## src/rtl/minibyte_arb_pkg.sv

```systemverilog
// Minibyte bus arbiter shared types: bus widths, default window base, FSM states.
// No ports; imported by minibyte_bus_arbiter.
package minibyte_arb_pkg;

  localparam int ADDR_W = 7;
  localparam int DATA_W = 8;

  localparam logic [ADDR_W-1:0] INT_BASE_DEF = 7'h78;

  typedef enum logic [1:0] {
    IDLE,
    ACCESS,
    RECOVER
  } state_e;

endpackage

```

## src/rtl/minibyte_arb_pick.sv

```systemverilog
// Combinational winner select for the two Minibyte bus requesters.
// Ports: req0_i/req1_i requests, ptr_i tie-break port (MINIBYTE_ARB_RR_EN only),
// gnt_o winning port id, any_o at least one request.
module minibyte_arb_pick (
  input  logic req0_i,
  input  logic req1_i,
`ifdef MINIBYTE_ARB_RR_EN
  input  logic ptr_i,
`endif
  output logic gnt_o,
  output logic any_o
);

  assign any_o = req0_i | req1_i;

  always_comb begin
    gnt_o = 1'b0;
    unique case (1'b1)
      (req0_i && req1_i): begin
`ifdef MINIBYTE_ARB_RR_EN
        gnt_o = ptr_i;
`else
        gnt_o = 1'b0;
`endif
      end
      (!req0_i && req1_i): gnt_o = 1'b1;
      default:             gnt_o = 1'b0;
    endcase
  end

endmodule

```

## src/rtl/minibyte_bus_arbiter.sv

```systemverilog
// Two-port Minibyte memory bus sequencer: IDLE -> ACCESS (wait states) -> RECOVER.
// Ports: clk_in/rst_in (async low), halt_in, req{0,1}_{in,addr_in,we_in,data_in},
// bus_data_in; registered bus pins addr/data/we/drive_out, req{0,1}_done_out,
// rdata_out, busy_out, grant_id_out. Macro MINIBYTE_ARB_RR_EN selects round-robin.
module minibyte_bus_arbiter
  import minibyte_arb_pkg::*;
#(
  parameter int unsigned       WAIT_STATES = 2,
  parameter logic [ADDR_W-1:0] INT_BASE    = INT_BASE_DEF
) (
  input  logic              clk_in,
  input  logic              rst_in,
  input  logic              halt_in,
  input  logic              req0_in,
  input  logic [ADDR_W-1:0] req0_addr_in,
  input  logic              req0_we_in,
  input  logic [DATA_W-1:0] req0_data_in,
  input  logic              req1_in,
  input  logic [ADDR_W-1:0] req1_addr_in,
  input  logic              req1_we_in,
  input  logic [DATA_W-1:0] req1_data_in,
  input  logic [DATA_W-1:0] bus_data_in,
  output logic [ADDR_W-1:0] addr_out,
  output logic [DATA_W-1:0] data_out,
  output logic              we_out,
  output logic              drive_out,
  output logic              req0_done_out,
  output logic              req1_done_out,
  output logic [DATA_W-1:0] rdata_out,
  output logic              busy_out,
  output logic              grant_id_out
);

  if (WAIT_STATES > 7) begin : g_ws_chk
    $error("WAIT_STATES must be in 0..7");
  end

  localparam logic [2:0] WS3 = 3'(WAIT_STATES);

  state_e            st_q, st_d;
  logic [2:0]        cnt_q, cnt_d;
  logic [ADDR_W-1:0] addr_q, addr_d;
  logic [DATA_W-1:0] wdat_q, wdat_d;
  logic [DATA_W-1:0] rdat_q, rdat_d;
  logic              wr_q, wr_d;
  logic              done0_q, done0_d;
  logic              done1_q, done1_d;
  logic              gid_q, gid_d;
  logic              busy_q;

  logic              gnt;
  logic              any_req;
  logic [ADDR_W-1:0] sel_addr;
  logic [DATA_W-1:0] sel_data;
  logic              sel_we;

`ifdef MINIBYTE_ARB_RR_EN
  // Port that wins the next tie; flips to the other port after each service.
  logic ptr_q, ptr_d;

  minibyte_arb_pick u_pick (
    .req0_i (req0_in),
    .req1_i (req1_in),
    .ptr_i  (ptr_q),
    .gnt_o  (gnt),
    .any_o  (any_req)
  );
`else
  minibyte_arb_pick u_pick (
    .req0_i (req0_in),
    .req1_i (req1_in),
    .gnt_o  (gnt),
    .any_o  (any_req)
  );
`endif

  assign sel_addr = gnt ? req1_addr_in : req0_addr_in;
  assign sel_data = gnt ? req1_data_in : req0_data_in;
  assign sel_we   = gnt ? req1_we_in   : req0_we_in;

  always_comb begin
    st_d    = st_q;
    cnt_d   = cnt_q;
    addr_d  = addr_q;
    wdat_d  = wdat_q;
    rdat_d  = rdat_q;
    gid_d   = gid_q;
    wr_d    = 1'b0;
    done0_d = 1'b0;
    done1_d = 1'b0;
`ifdef MINIBYTE_ARB_RR_EN
    ptr_d   = ptr_q;
`endif
    unique case (st_q)
      IDLE: begin
        if (any_req && !halt_in) begin
          st_d   = ACCESS;
          addr_d = sel_addr;
          wdat_d = sel_data;
          wr_d   = sel_we;
          gid_d  = gnt;
          // Onboard register-RAM window needs no wait states.
          cnt_d  = (sel_addr >= INT_BASE) ? 3'd0 : WS3;
        end
      end
      ACCESS: begin
        wr_d = wr_q;
        if (cnt_q != 3'd0) begin
          cnt_d = cnt_q - 3'd1;
        end else begin
          if (!wr_q) rdat_d = bus_data_in;
          wr_d    = 1'b0;
          done0_d = !gid_q;
          done1_d = gid_q;
          st_d    = RECOVER;
        end
      end
      RECOVER: begin
        st_d = IDLE;
`ifdef MINIBYTE_ARB_RR_EN
        ptr_d = !gid_q;
`endif
      end
      default: st_d = IDLE;
    endcase
  end

  always_ff @(posedge clk_in or negedge rst_in) begin
    if (!rst_in) begin
      st_q    <= IDLE;
      cnt_q   <= 3'd0;
      addr_q  <= '0;
      wdat_q  <= '0;
      rdat_q  <= '0;
      wr_q    <= 1'b0;
      done0_q <= 1'b0;
      done1_q <= 1'b0;
      gid_q   <= 1'b0;
      busy_q  <= 1'b0;
    end else begin
      st_q    <= st_d;
      cnt_q   <= cnt_d;
      addr_q  <= addr_d;
      wdat_q  <= wdat_d;
      rdat_q  <= rdat_d;
      wr_q    <= wr_d;
      done0_q <= done0_d;
      done1_q <= done1_d;
      gid_q   <= gid_d;
      busy_q  <= (st_d != IDLE);
    end
  end

`ifdef MINIBYTE_ARB_RR_EN
  always_ff @(posedge clk_in or negedge rst_in) begin
    if (!rst_in) ptr_q <= 1'b0;
    else         ptr_q <= ptr_d;
  end
`endif

  assign addr_out      = addr_q;
  assign data_out      = wdat_q;
  assign we_out        = wr_q;
  assign drive_out     = wr_q;
  assign req0_done_out = done0_q;
  assign req1_done_out = done1_q;
  assign rdata_out     = rdat_q;
  assign busy_out      = busy_q;
  assign grant_id_out  = gid_q;

endmodule

```

## config.mk

```make
export PLATFORM = asap7
export DESIGN_NAME = minibyte_bus_arbiter
export DESIGN_NICKNAME = d
export VERILOG_FILES = /design/src/rtl/minibyte_arb_pkg.sv /design/src/rtl/minibyte_arb_pick.sv /design/src/rtl/minibyte_bus_arbiter.sv
export SDC_FILE = /design/constraint.sdc
export NUM_CORES = 1
export LEC_CHECK = 0
export ABC_AREA = 1
export ABC_CLOCK_PERIOD_IN_PS = 650
export BUFFER_PORTS_ARGS = -buffer_cell BUFx2_ASAP7_75t_R
export CAP_MARGIN = 10
export CORE_UTILIZATION = 50
export CORNER = WC
export CTS_BUF_LIST = BUFx8_ASAP7_75t_R
export DETAILED_ROUTE_END_ITERATION = 12
export PLACE_DENSITY = 0.8
export SYNTH_ARGS = -nofsm -noshare
export SYNTH_HDL_FRONTEND = slang
export SYNTH_HIERARCHICAL = 1
export SYNTH_MINIMUM_KEEP_SIZE = 0
export SYNTH_SLANG_ARGS = --single-unit
```

## constraint.sdc

```tcl
# times in ps, capacitances in fF
create_clock -name clk_in -period 650 [get_ports clk_in]
set_input_delay 0 -clock clk_in [delete_from_list [all_inputs] [get_ports clk_in]]
set_output_delay 0 -clock clk_in [all_outputs]
set_load 1 [all_outputs]
```

==> flow_summary.toml, run 1 <==
[synthesis]
netlist_top_cells_area = "DFFASRHQNx1 45%, AND2x2 9.9%, AO21x1 8.9%"
avgSynthCellArea_sq_um = 0.137
synth_cell_types = 23
ys_seq_elements = 33
yosysSeqAreaShare_pct = 45.5
synthCells = 201
synth_top_area_share_pct = 45.5
synth-warning-count = 33
synth_area_sq_um = 27.5
yosys.area.top_type = "DFFASRHQNx1"

[setup_path]
crit_fanout = 12
worstSetupEndpointType = "flop"
start_kind = "flop"
crit_type = "reg -> reg"
arrival_ps = 427
crit_required_ps = 685

[job]
maxCapViolCount = 0

[clocking]
cts_tree = "built"
cts.sinks = 33
path_clk_slew_ps = 21
htree_levels = 2
cts_buffers = 5
clockRootBuffer = "BUFx8"
post-cts-setup-buffers = 0
clockBufferDepth = 2
insertion_delay_ps = 66
ctsResizeCount = 0

[power]
powerDensity_nw_per_um2 = 6470
vdd_drop_max_v = 0.00152
p_leak_nw = 365

[place]
pre_cts_slack_ps = 260
place_congestion = 0.538
port_buffers = 73
hpwlAfterDp_um = 388

[timing]
slew_headroom_pct = 33.4
rsz0062_at_grt = "false"
hold_slack_ps = -2.05
layout_worst_path_cycle_share_pct = 60.2
worst_slew_pin_slew_ps = 213
maxSlewViolCount = 0
fin_crit_ps = 392
finClkSkew_ps = 2.75
finalSetupViolations = 0
finalSetupTns_ps = 0
fin_ws_ps = 258
hold_viol_final = 11
clock.fmax_ghz = 2.55

[finish]
diodes = 0
nFillCells = 308
final_cell_mix = "104 x BUFx2, 33 x INVx1, 33 x DFFASRHQNx1, 33 x TIEHIx1, 31 x AND2x2"
fin_nets = 380
syn2layout_area_growth_pct = 39.4
final_common_cell = "BUFx2"
drive_gt1_share_pct = 47.9

[floorplanning]
core_area_sq_um = 53.5
initial_utilization_pct = 51.4
dieWidth_um = 9.42
die-height_um = 9.42
die_area_sq_um = 88.6
boundaryPins = 74
std_cell_rows = 27

[status]
violations = "hold timing"
status = "complete, but fails checks"

[drt]
drt-total-wl_um = 512
wire_per_inst_um = 1.31
drtIter0Drc = 39
vias_per_cell = 5.26
drc = 0
antenna_left = 0
drtPass1Iterations = 2
dr_total_vias = 2053

[min_path]
hp-class = "in -> async"

[grt]
grt_max_degree = 34
grt_pass1_wl_um = 873
grtUsageTotal_pct = 7.75
grt_pass1_vias = 2092
grt_overflow = 0
==> path summary, 6_finish.rpt <==
path	startpoint	end	slack, ps	depth (start not counted)
setup reg to reg	cnt_q[0]$_DFFE_PN0P_	rdata_out[2]$_DFFE_PN0P_	258	6
hold / removal	rst_in	data_out[0]$_DFFE_PN0P_	-2	2
setup / recovery	cnt_q[0]$_DFFE_PN0P_	rdata_out[2]$_DFFE_PN0P_	258	6
min in group clk_in	bus_data_in[5]	rdata_out[5]$_DFFE_PN0P_	0.9	4
hold reg to reg	grant_id_out$_DFFE_PN0P_	req0_done_out$_DFF_PN0_	102	1
max in group asynchronous	rst_in	rdata_out[3]$_DFFE_PN0P_	610	2
==> Yosys cell counts <==
cell type,instances
BUFx6f,4
AO21x1,28
BUFx3,4
INVx3,1
INVx2,5
NOR2x2,2
NOR3x1,1
DFFASRHQNx1,33
OAI21x1,6
AOI21x1,2
NAND2x1,26
OA21x2,1
AND2x4,2
AND3x1,1
NOR2x1,3
NAND3x1,9
AND2x2,31
BUFx2,1
AO21x2,1
TIEHIx1,1
INVx1,33
NAND3x2,1
NAND2x2,5
==> metrics by stage <==
step                total power [W]  cells  hold slack, ps  util (%)  cell area [sq um]
floorplan                  0.000174    233           -28.2         -               28.9
global placement           0.000201    351            47.0      65.0               34.8
detailed placement         0.000202    351            47.1      65.0               34.8
CTS                        0.000250    388          0.0427      71.3               38.2
global route               0.000259    390           0.705      71.6               38.3
finish                     0.000248    390           -2.05      71.6               38.3
==> sequential cells by signal, indices dropped and copies added (netlist names) <==
name and count:
addr_out 7, rdata_out 8, req1_done_out 1, st_q 2, grant_id_out 1, cnt_q 3, req0_done_out 1, busy_out 1
data_out 8, drive_out 1
==> repair_timing <==
action                     4_1_cts  5_1_grt
hold buffers                    29        2
hold endpoints to repair        57        2
setup endpoints to repair        0        0
==> cell type report <==
| cell class | instances | area, sq um | area share, % |
|---|---|---|---|
| clock buffer | 7 | 1.22 | 3.20 |
| clock inverter | 1 | 0.0583 | 0.152 |
| inverter | 39 | 1.81 | 4.72 |
| multi-input combinational | 119 | 12.1 | 31.6 |
| sequential | 33 | 12.5 | 32.6 |
| tap | 54 | 1.57 | 4.11 |
| tie | 33 | 1.44 | 3.77 |
| timing repair buffer | 104 | 7.58 | 19.8 |
==> where the power goes <==
part	total (W)	leakage, nW	switching [W]	internal [W]
Combinational	0.000119	268	0.0000610	0.0000573
Clock	0.0000447	23.8	0.0000160	0.0000287
Sequential	0.0000845	73.7	0.00000970	0.0000747
Total	0.000248	365	0.0000866	0.000161
==> worst max-delay path, cell delays in order, from the launching register on <==
cell and delay [ps]:
DFFASRHQNx1 116, AND2x4 52, NAND2x2 20, NOR2x2 54
NAND2x2 65, NAND2x1 27, NAND2x1 21
==> cell families after synthesis <==
| group | Yosys count | share of synthesized area [%] |
|---|---|---|
| simple gates | 81 | 31.1 |
| other cells | 1 | 0.159 |
| buf+inv | 48 | 10.2 |
| flops | 33 | 45.5 |
| compound gates | 38 | 13.0 |
==> per-layer routing <==
metal / share of wire (%) / up-vias / track usage (%) / wire [um]
M1: - / 837 / - / -
M2: 35 / 1033 / 16.1 / 177
M3: 47 / 128 / 14.8 / 243
M4: 9.8 / 55 / 2.93 / 50
M5: 8.0 / 0 / 4.24 / 41
M6: 0 / 0 / 0 / 0
M7: 0 / - / 0 / 0
Power figures use the tool's default switching activity.
==> inputs of run 2 (changes only) <==
--- a/config.mk
+++ b/config.mk
@@ -5,15 +5,15 @@
 export SDC_FILE = /design/constraint.sdc
 export NUM_CORES = 1
 export LEC_CHECK = 0
-export ABC_AREA = 1
-export ABC_CLOCK_PERIOD_IN_PS = 650
+export ABC_AREA = 0
+export ABC_CLOCK_PERIOD_IN_PS = 405
 export BUFFER_PORTS_ARGS = -buffer_cell BUFx2_ASAP7_75t_R
 export CAP_MARGIN = 10
 export CORE_UTILIZATION = 50
 export CORNER = WC
 export CTS_BUF_LIST = BUFx8_ASAP7_75t_R
 export DETAILED_ROUTE_END_ITERATION = 12
-export PLACE_DENSITY = 0.8
+export PLACE_DENSITY = 0.81
 export SYNTH_ARGS = -nofsm -noshare
 export SYNTH_HDL_FRONTEND = slang
 export SYNTH_HIERARCHICAL = 1
==> constraint.sdc (replaced) <==
# times in ps, capacitances in fF
create_clock -name clk_in -period 405 [get_ports clk_in]
set_input_delay 0 -clock clk_in [delete_from_list [all_inputs] [get_ports clk_in]]
set_output_delay 0 -clock clk_in [all_outputs]
set_load 1 [all_outputs]
==> run 2 against run 1 <==
Net effect: the flow now finishes without violations; non-clock buffer count increased by 20; utilization is 4.1 points higher; cell area fell by 1.2%; clock skew decreased by 0.61 ps; clock-buffer cell count decreased by 1; combinational power increased by 40%; power rose by 56%; critical path depth down 2; cell count grew 1.0%; highest routed layer unchanged.
==> flow_summary.toml, run 2 <==
[setup_path]
arrival_ps = 395
crit_fanout = 8
start_kind = "flop"
crit_type = "reg -> reg"
worstSetupEndpointType = "flop"
crit_required_ps = 439

[place]
place_congestion = 0.534
dp_cells = 340
port_buffers = 73
placed_area_sq_um = 33.4
hpwlAfterDp_um = 407

[synthesis]
yosysSeqAreaShare_pct = 48.4
avgSynthCellArea_sq_um = 0.137
synth_cell_types = 28
synthCells = 189
yosys.area.top_type = "DFFASRHQNx1"
synth_top_area_share_pct = 48.4
synth_area_sq_um = 25.9
synth_most_common_cell = "INVx1"
ys_seq_elements = 33
netlist_top_cells_area = "DFFASRHQNx1 48%, NAND2x1 8.5%, INVx1 8.3%"
synth-warning-count = 33
netlist_top_cells_count = "49 x INVx1, 33 x DFFASRHQNx1, 25 x NAND2x1"
ys.flop_type = "DFFASRHQNx1"
synthArstFlopShare_pct = 100

[finish]
multi_input_area_sq_um = 9.94
final_area_sq_um = 37.9
finalNonFillerCells = 394
fin_nets = 386
register_area_sq_um = 12.5
final_common_cell = "BUFx2"
drive_gt1_share_pct = 49.4
diodes = 0
nFillCells = 252
final_cell_mix = "120 x BUFx2, 50 x INVx1, 33 x DFFASRHQNx1, 33 x TIEHIx1, 25 x NAND2x1"
syn2layout_area_growth_pct = 46.4

[clocking]
clockRootBuffer = "BUFx8"
ctsResizeCount = 0
clockBufferDepth = 2
htree_levels = 2
cts_buffers = 5
cts_tree = "built"
path_clk_slew_ps = 21
cts.sinks = 33
insertion_delay_ps = 65

[timing]
hold_viol_final = 0
layout_worst_path_cycle_share_pct = 89.2
finClkSkew_ps = 2.14
finalSetupViolations = 0
finalSetupTns_ps = 0
clock.fmax_ghz = 2.77
rsz0062_at_grt = "false"
slew_headroom_pct = 32.9
worst_slew_pin_slew_ps = 215
hold_slack_ps = 1.46
fin_crit_ps = 361
maxSlewViolCount = 0

[grt]
grtUsagem3_pct = 16.7
grt_pass1_wl_um = 915
grt.busiest_layer = "M3"
m2_usage_pct = 15.8
grt_max_degree = 34
grt_pass1_vias = 2114
grt_overflow = 0
grt_util_m4_pct = 5.28
grtUsageTotal_pct = 8.34

[power]
vdd_drop_max_v = 0.00286
power_w = 0.000388
p_leak_nw = 371
powerDensity_nw_per_um2 = 10200

[drt]
vias_per_cell = 5.42
drtIter0Drc = 32
antenna_left = 0
drc = 0
drt-total-wl_um = 552
drtPass1Iterations = 3
wire_per_inst_um = 1.40
dr_total_vias = 2135

[floorplanning]
core_area_sq_um = 50.0
dieWidth_um = 9.19
std_cell_rows = 26
die-height_um = 9.19
boundaryPins = 74
die_area_sq_um = 84.5
initial_utilization_pct = 51.7

[min_path]
hp-class = "in -> async"

[status]
status = "finished, final reports clean"

[job]
maxCapViolCount = 0
-- run 2: cell count changes after synthesis, moves of 3 or more --
cell	change
AND2x2	-25
AO21x1	-22
INVx1	+16
OA211x2	+15
AOI21x1	+12
NAND3x1	-8
OA21x2	+8
OAI21x1	-6
BUFx2	+5
NAND2x2	-5
INVx2	-4
OR4x1	+3
-- run 2: final cells by class --
type | instances | area share [%]
Tap cell | 52 | 4.00
Timing Repair Buffer | 124 | 24.0
Tie cell | 33 | 3.81
Multi-Input combinational cell | 94 | 26.3
Clock buffer | 6 | 2.77
Inverter | 50 | 5.81
Sequential cell | 33 | 33.0
Clock inverter | 2 | 0.308
-- run 2: through the flow --
| stage | worst slack [ps] | util (%) |
|---|---|---|
| 3_3_place_gp | 48.7 | 66.7 |
| 2_1_floorplan | 52.8 | - |
| 5_1_grt | 30.8 | 75.7 |
| 6_report | 43.6 | 75.7 |
| 4_1_cts | 46.2 | 75.7 |
| 3_5_place_dp | 49.1 | 66.7 |
-- run 2: worst max-delay path, stage by stage (launching register included) --
cell and delay (ps):
DFFASRHQNx1 109, INVx1 35, OR4x1 92, AO32x1 67, NAND3x1 25
-- run 2: logic make-up (layout without fill, tap and decap cells) --
kind of cell    Yosys count  in the layout  share of synthesized area (%)
buf+inv                  61            182                           13.0
simple gates             47             47                           18.0
compound gates           47             47                           20.5
other cells               1             33                          0.169
flops                    33             33                           48.4
-- run 2: per-layer routing --
| layer | wire length (um) | vias up |
|---|---|---|
| M1 | - | 857 |
| M2 | 181 | 1102 |
| M3 | 260 | 146 |
| M4 | 82 | 30 |
| M5 | 28 | 0 |
| M6 | 0 | 0 |
| M7 | 0 | - |
-- run 2: worst paths after layout --
check	from	to	slack (ps)	depth (start not counted)
setup / recovery	st_q[1]$_DFF_PN0_	cnt_q[1]$_DFFE_PN0P_	44	4
hold / removal	rst_in	rdata_out[6]$_DFFE_PN0P_	1	2
setup reg to reg	st_q[1]$_DFF_PN0_	cnt_q[1]$_DFFE_PN0P_	44	4
hold reg to reg	addr_out[4]$_DFFE_PN0P_	addr_out[4]$_DFFE_PN0P_	83	1
max in group asynchronous	rst_in	cnt_q[0]$_DFFE_PN0P_	363	2
min in group clk_in	halt_in	busy_out$_DFF_PN0_	2	3
-- run 2: timing repair --
item | 4_1_cts | 5_1_grt
setup buffers | 0 | 0
hold buffers | 46 | 0
endpoints found under the hold margin | 56 | 0
-- run 2: report_power, final --
part           switching (W)  total [W]  internal [W]
clock network      0.0000258  0.0000662     0.0000403
registers          0.0000273   0.000154      0.000127
logic              0.0000758   0.000167     0.0000914
==> inputs of run 3 (changes only) <==
--- a/config.mk
+++ b/config.mk
@@ -5,15 +5,15 @@
 export SDC_FILE = /design/constraint.sdc
 export NUM_CORES = 1
 export LEC_CHECK = 0
-export ABC_AREA = 0
-export ABC_CLOCK_PERIOD_IN_PS = 405
+export ABC_AREA = 1
 export BUFFER_PORTS_ARGS = -buffer_cell BUFx2_ASAP7_75t_R
 export CAP_MARGIN = 10
+export CORE_MARGIN = 2
 export CORE_UTILIZATION = 50
 export CORNER = WC
 export CTS_BUF_LIST = BUFx8_ASAP7_75t_R
 export DETAILED_ROUTE_END_ITERATION = 12
-export PLACE_DENSITY = 0.81
+export PLACE_DENSITY = 0.8
 export SYNTH_ARGS = -nofsm -noshare
 export SYNTH_HDL_FRONTEND = slang
 export SYNTH_HIERARCHICAL = 1
==> run 3 against run 2 <==
Net effect: the run now ends with hold timing unresolved; sequential share of layout area decreased by 0.31 points; fmax rose by 0.97%; non-clock buffer count shrank 19; global-route usage down 2.7 points; utilization is 1.5 points lower; register-to-register slack improved by 3 ps; setup slack improved by 3.5 ps; cell area up 0.96%; cell count decreased by 1.3%; combinational power up 17%; sequential power shrank 14%; highest routed layer unchanged.
==> flow_summary.toml, run 3 (synthesis gave the netlist of run 1 again) <==
[status]
status = "complete, but fails checks"
violations = "hold timing"

[setup_path]
crit_type = "reg -> reg"
crit_required_ps = 441
crit_chain = "AND2x4 -> NAND3x2 -> BUFx3 -> AND2x2 -> AO21x1"
arrival_ps = 394
critical_path.slowest_cell = "DFFASRHQNx1"
critical-path-max-stage-delay_ps = 114
start_kind = "flop"
crit_fanout = 14
worstSetupEndpointType = "flop"

[place]
pre_cts_slack_ps = 48.5
placed_area_sq_um = 35.0
hpwlAfterDp_um = 462
place_congestion = 0.548
port_buffers = 73

[finish]
syn2layout_area_growth_pct = 39.1
final_area_sq_um = 38.2
nFillCells = 288
fin_nets = 381
diodes = 0
final_cell_mix = "104 x BUFx2, 34 x INVx1, 33 x DFFASRHQNx1, 33 x TIEHIx1, 31 x AND2x2"
final_common_cell = "BUFx2"
drive_gt1_share_pct = 47.8

[timing]
finClkSkew_ps = 2.97
fin_ws_ps = 47.1
hold_slack_ps = -1.26
maxSlewViolCount = 0
rsz0062_at_grt = "false"
finalSetupViolations = 0
layout_worst_path_cycle_share_pct = 88.4
slew_headroom_pct = 32.6
worst_slew_pin_slew_ps = 216
finalSetupTns_ps = 0
hold_viol_final = 2
clock.fmax_ghz = 2.79
fin_crit_ps = 358

[clocking]
cts_tree = "built"
clockBufferDepth = 2
path_clk_slew_ps = 21
htree_levels = 2
ctsResizeCount = 0
cts_buffers = 5
clockRootBuffer = "BUFx8"
cts.sinks = 33
insertion_delay_ps = 66

[min_path]
hp-class = "in -> async"

[floorplanning]
boundaryPins = 74
die-height_um = 11.4
dieWidth_um = 11.4
die_area_sq_um = 130
core_area_sq_um = 51.6
initial_utilization_pct = 53.3
std_cell_rows = 26

[drt]
vias_per_cell = 5.36
antenna_left = 0
drt-total-wl_um = 598
drtIter0Drc = 35
drc = 0
dr_total_vias = 2084
drtPass1Iterations = 2
wire_per_inst_um = 1.54

[grt]
grtUsageTotal_pct = 5.68
grt_overflow = 0
grt_max_degree = 34
grt_pass1_vias = 2031
grt_pass1_wl_um = 974

[power]
powerDensity_nw_per_um2 = 10300
vdd_drop_max_v = 0.00267
p_leak_nw = 366

[job]
maxCapViolCount = 0
[run 3: changes by cell type in the layout (fill, tap and decap cells not counted), sizes merged, moves of 8 or more]
cell,previous run,this run
OA211,15,0
OA21,9,1
AO21,6,29
INV,52,41
AND2,7,33
BUF,130,111
NAND3,2,10
AOI21,14,2
[run 3: cell type report]
type | count | area, sq um | area share, %
clock buffer | 6 | 1.05 | 2.74
tap | 52 | 1.52 | 3.96
timing repair buffer | 105 | 7.67 | 20.1
inverter | 39 | 1.81 | 4.73
tie | 33 | 1.44 | 3.77
sequential | 33 | 12.5 | 32.7
multi-input combinational | 119 | 12.1 | 31.7
clock inverter | 2 | 0.117 | 0.305
[run 3: worst paths after layout]
| check | startpoint | end | slack [ps] | cells after the start |
|---|---|---|---|---|
| worst max-delay path | st_q[1]$_DFF_PN0_ | data_out[0]$_DFFE_PN0P_ | 47 | 5 |
| worst min-delay path | rst_in | addr_out[2]$_DFFE_PN0P_ | -1 | 2 |
| worst max register to register | st_q[1]$_DFF_PN0_ | data_out[0]$_DFFE_PN0P_ | 47 | 5 |
| worst min register to register | cnt_q[0]$_DFFE_PN0P_ | cnt_q[0]$_DFFE_PN0P_ | 101 | 1 |
| max in group asynchronous | rst_in | rdata_out[4]$_DFFE_PN0P_ | 364 | 2 |
| min in group clk_in | bus_data_in[2] | rdata_out[2]$_DFFE_PN0P_ | 0.8 | 4 |
[run 3: repair_timing]
item | in CTS | in global routing
hold buffers | 29 | 0
setup buffers | 0 | 0
endpoints found under the hold margin | 57 | 0
[run 3: where the power goes]
part	internal, W	total [W]	switching (W)
logic	0.0000936	0.000195	0.000101
registers	0.000120	0.000133	0.0000133
clock network	0.0000403	0.0000657	0.0000254
total	0.000254	0.000394	0.000140
[run 3: critical path: cells and delay by family, from the launching register on]
| family | cells | cell delay (ps) |
|---|---|---|
| AOI/OAI and AO/OA | 1 | 22 |
| DFF | 1 | 114 |
| and+or+nand+nor | 3 | 129 |
| buffers and inverters | 1 | 62 |
[run 3: metrics by stage]
stage                     std cells  total power (W)  utilization (%)
after floorplan                 233         0.000279                -
after global placement          352         0.000326             67.8
after detailed placement        352         0.000328             67.8
after CTS                       389         0.000398             74.2
after global routing            389         0.000412             74.2
final                           389         0.000394             74.2
[run 3: per-layer routing]
layer,wire length [um],vias up,track usage [%]
M6,0,0,0
M5,60,0,3.71
M3,269,139,11.2
M1,-,839,-
M7,0,-,0
M4,56,57,2.24
M2,211,1049,10.7
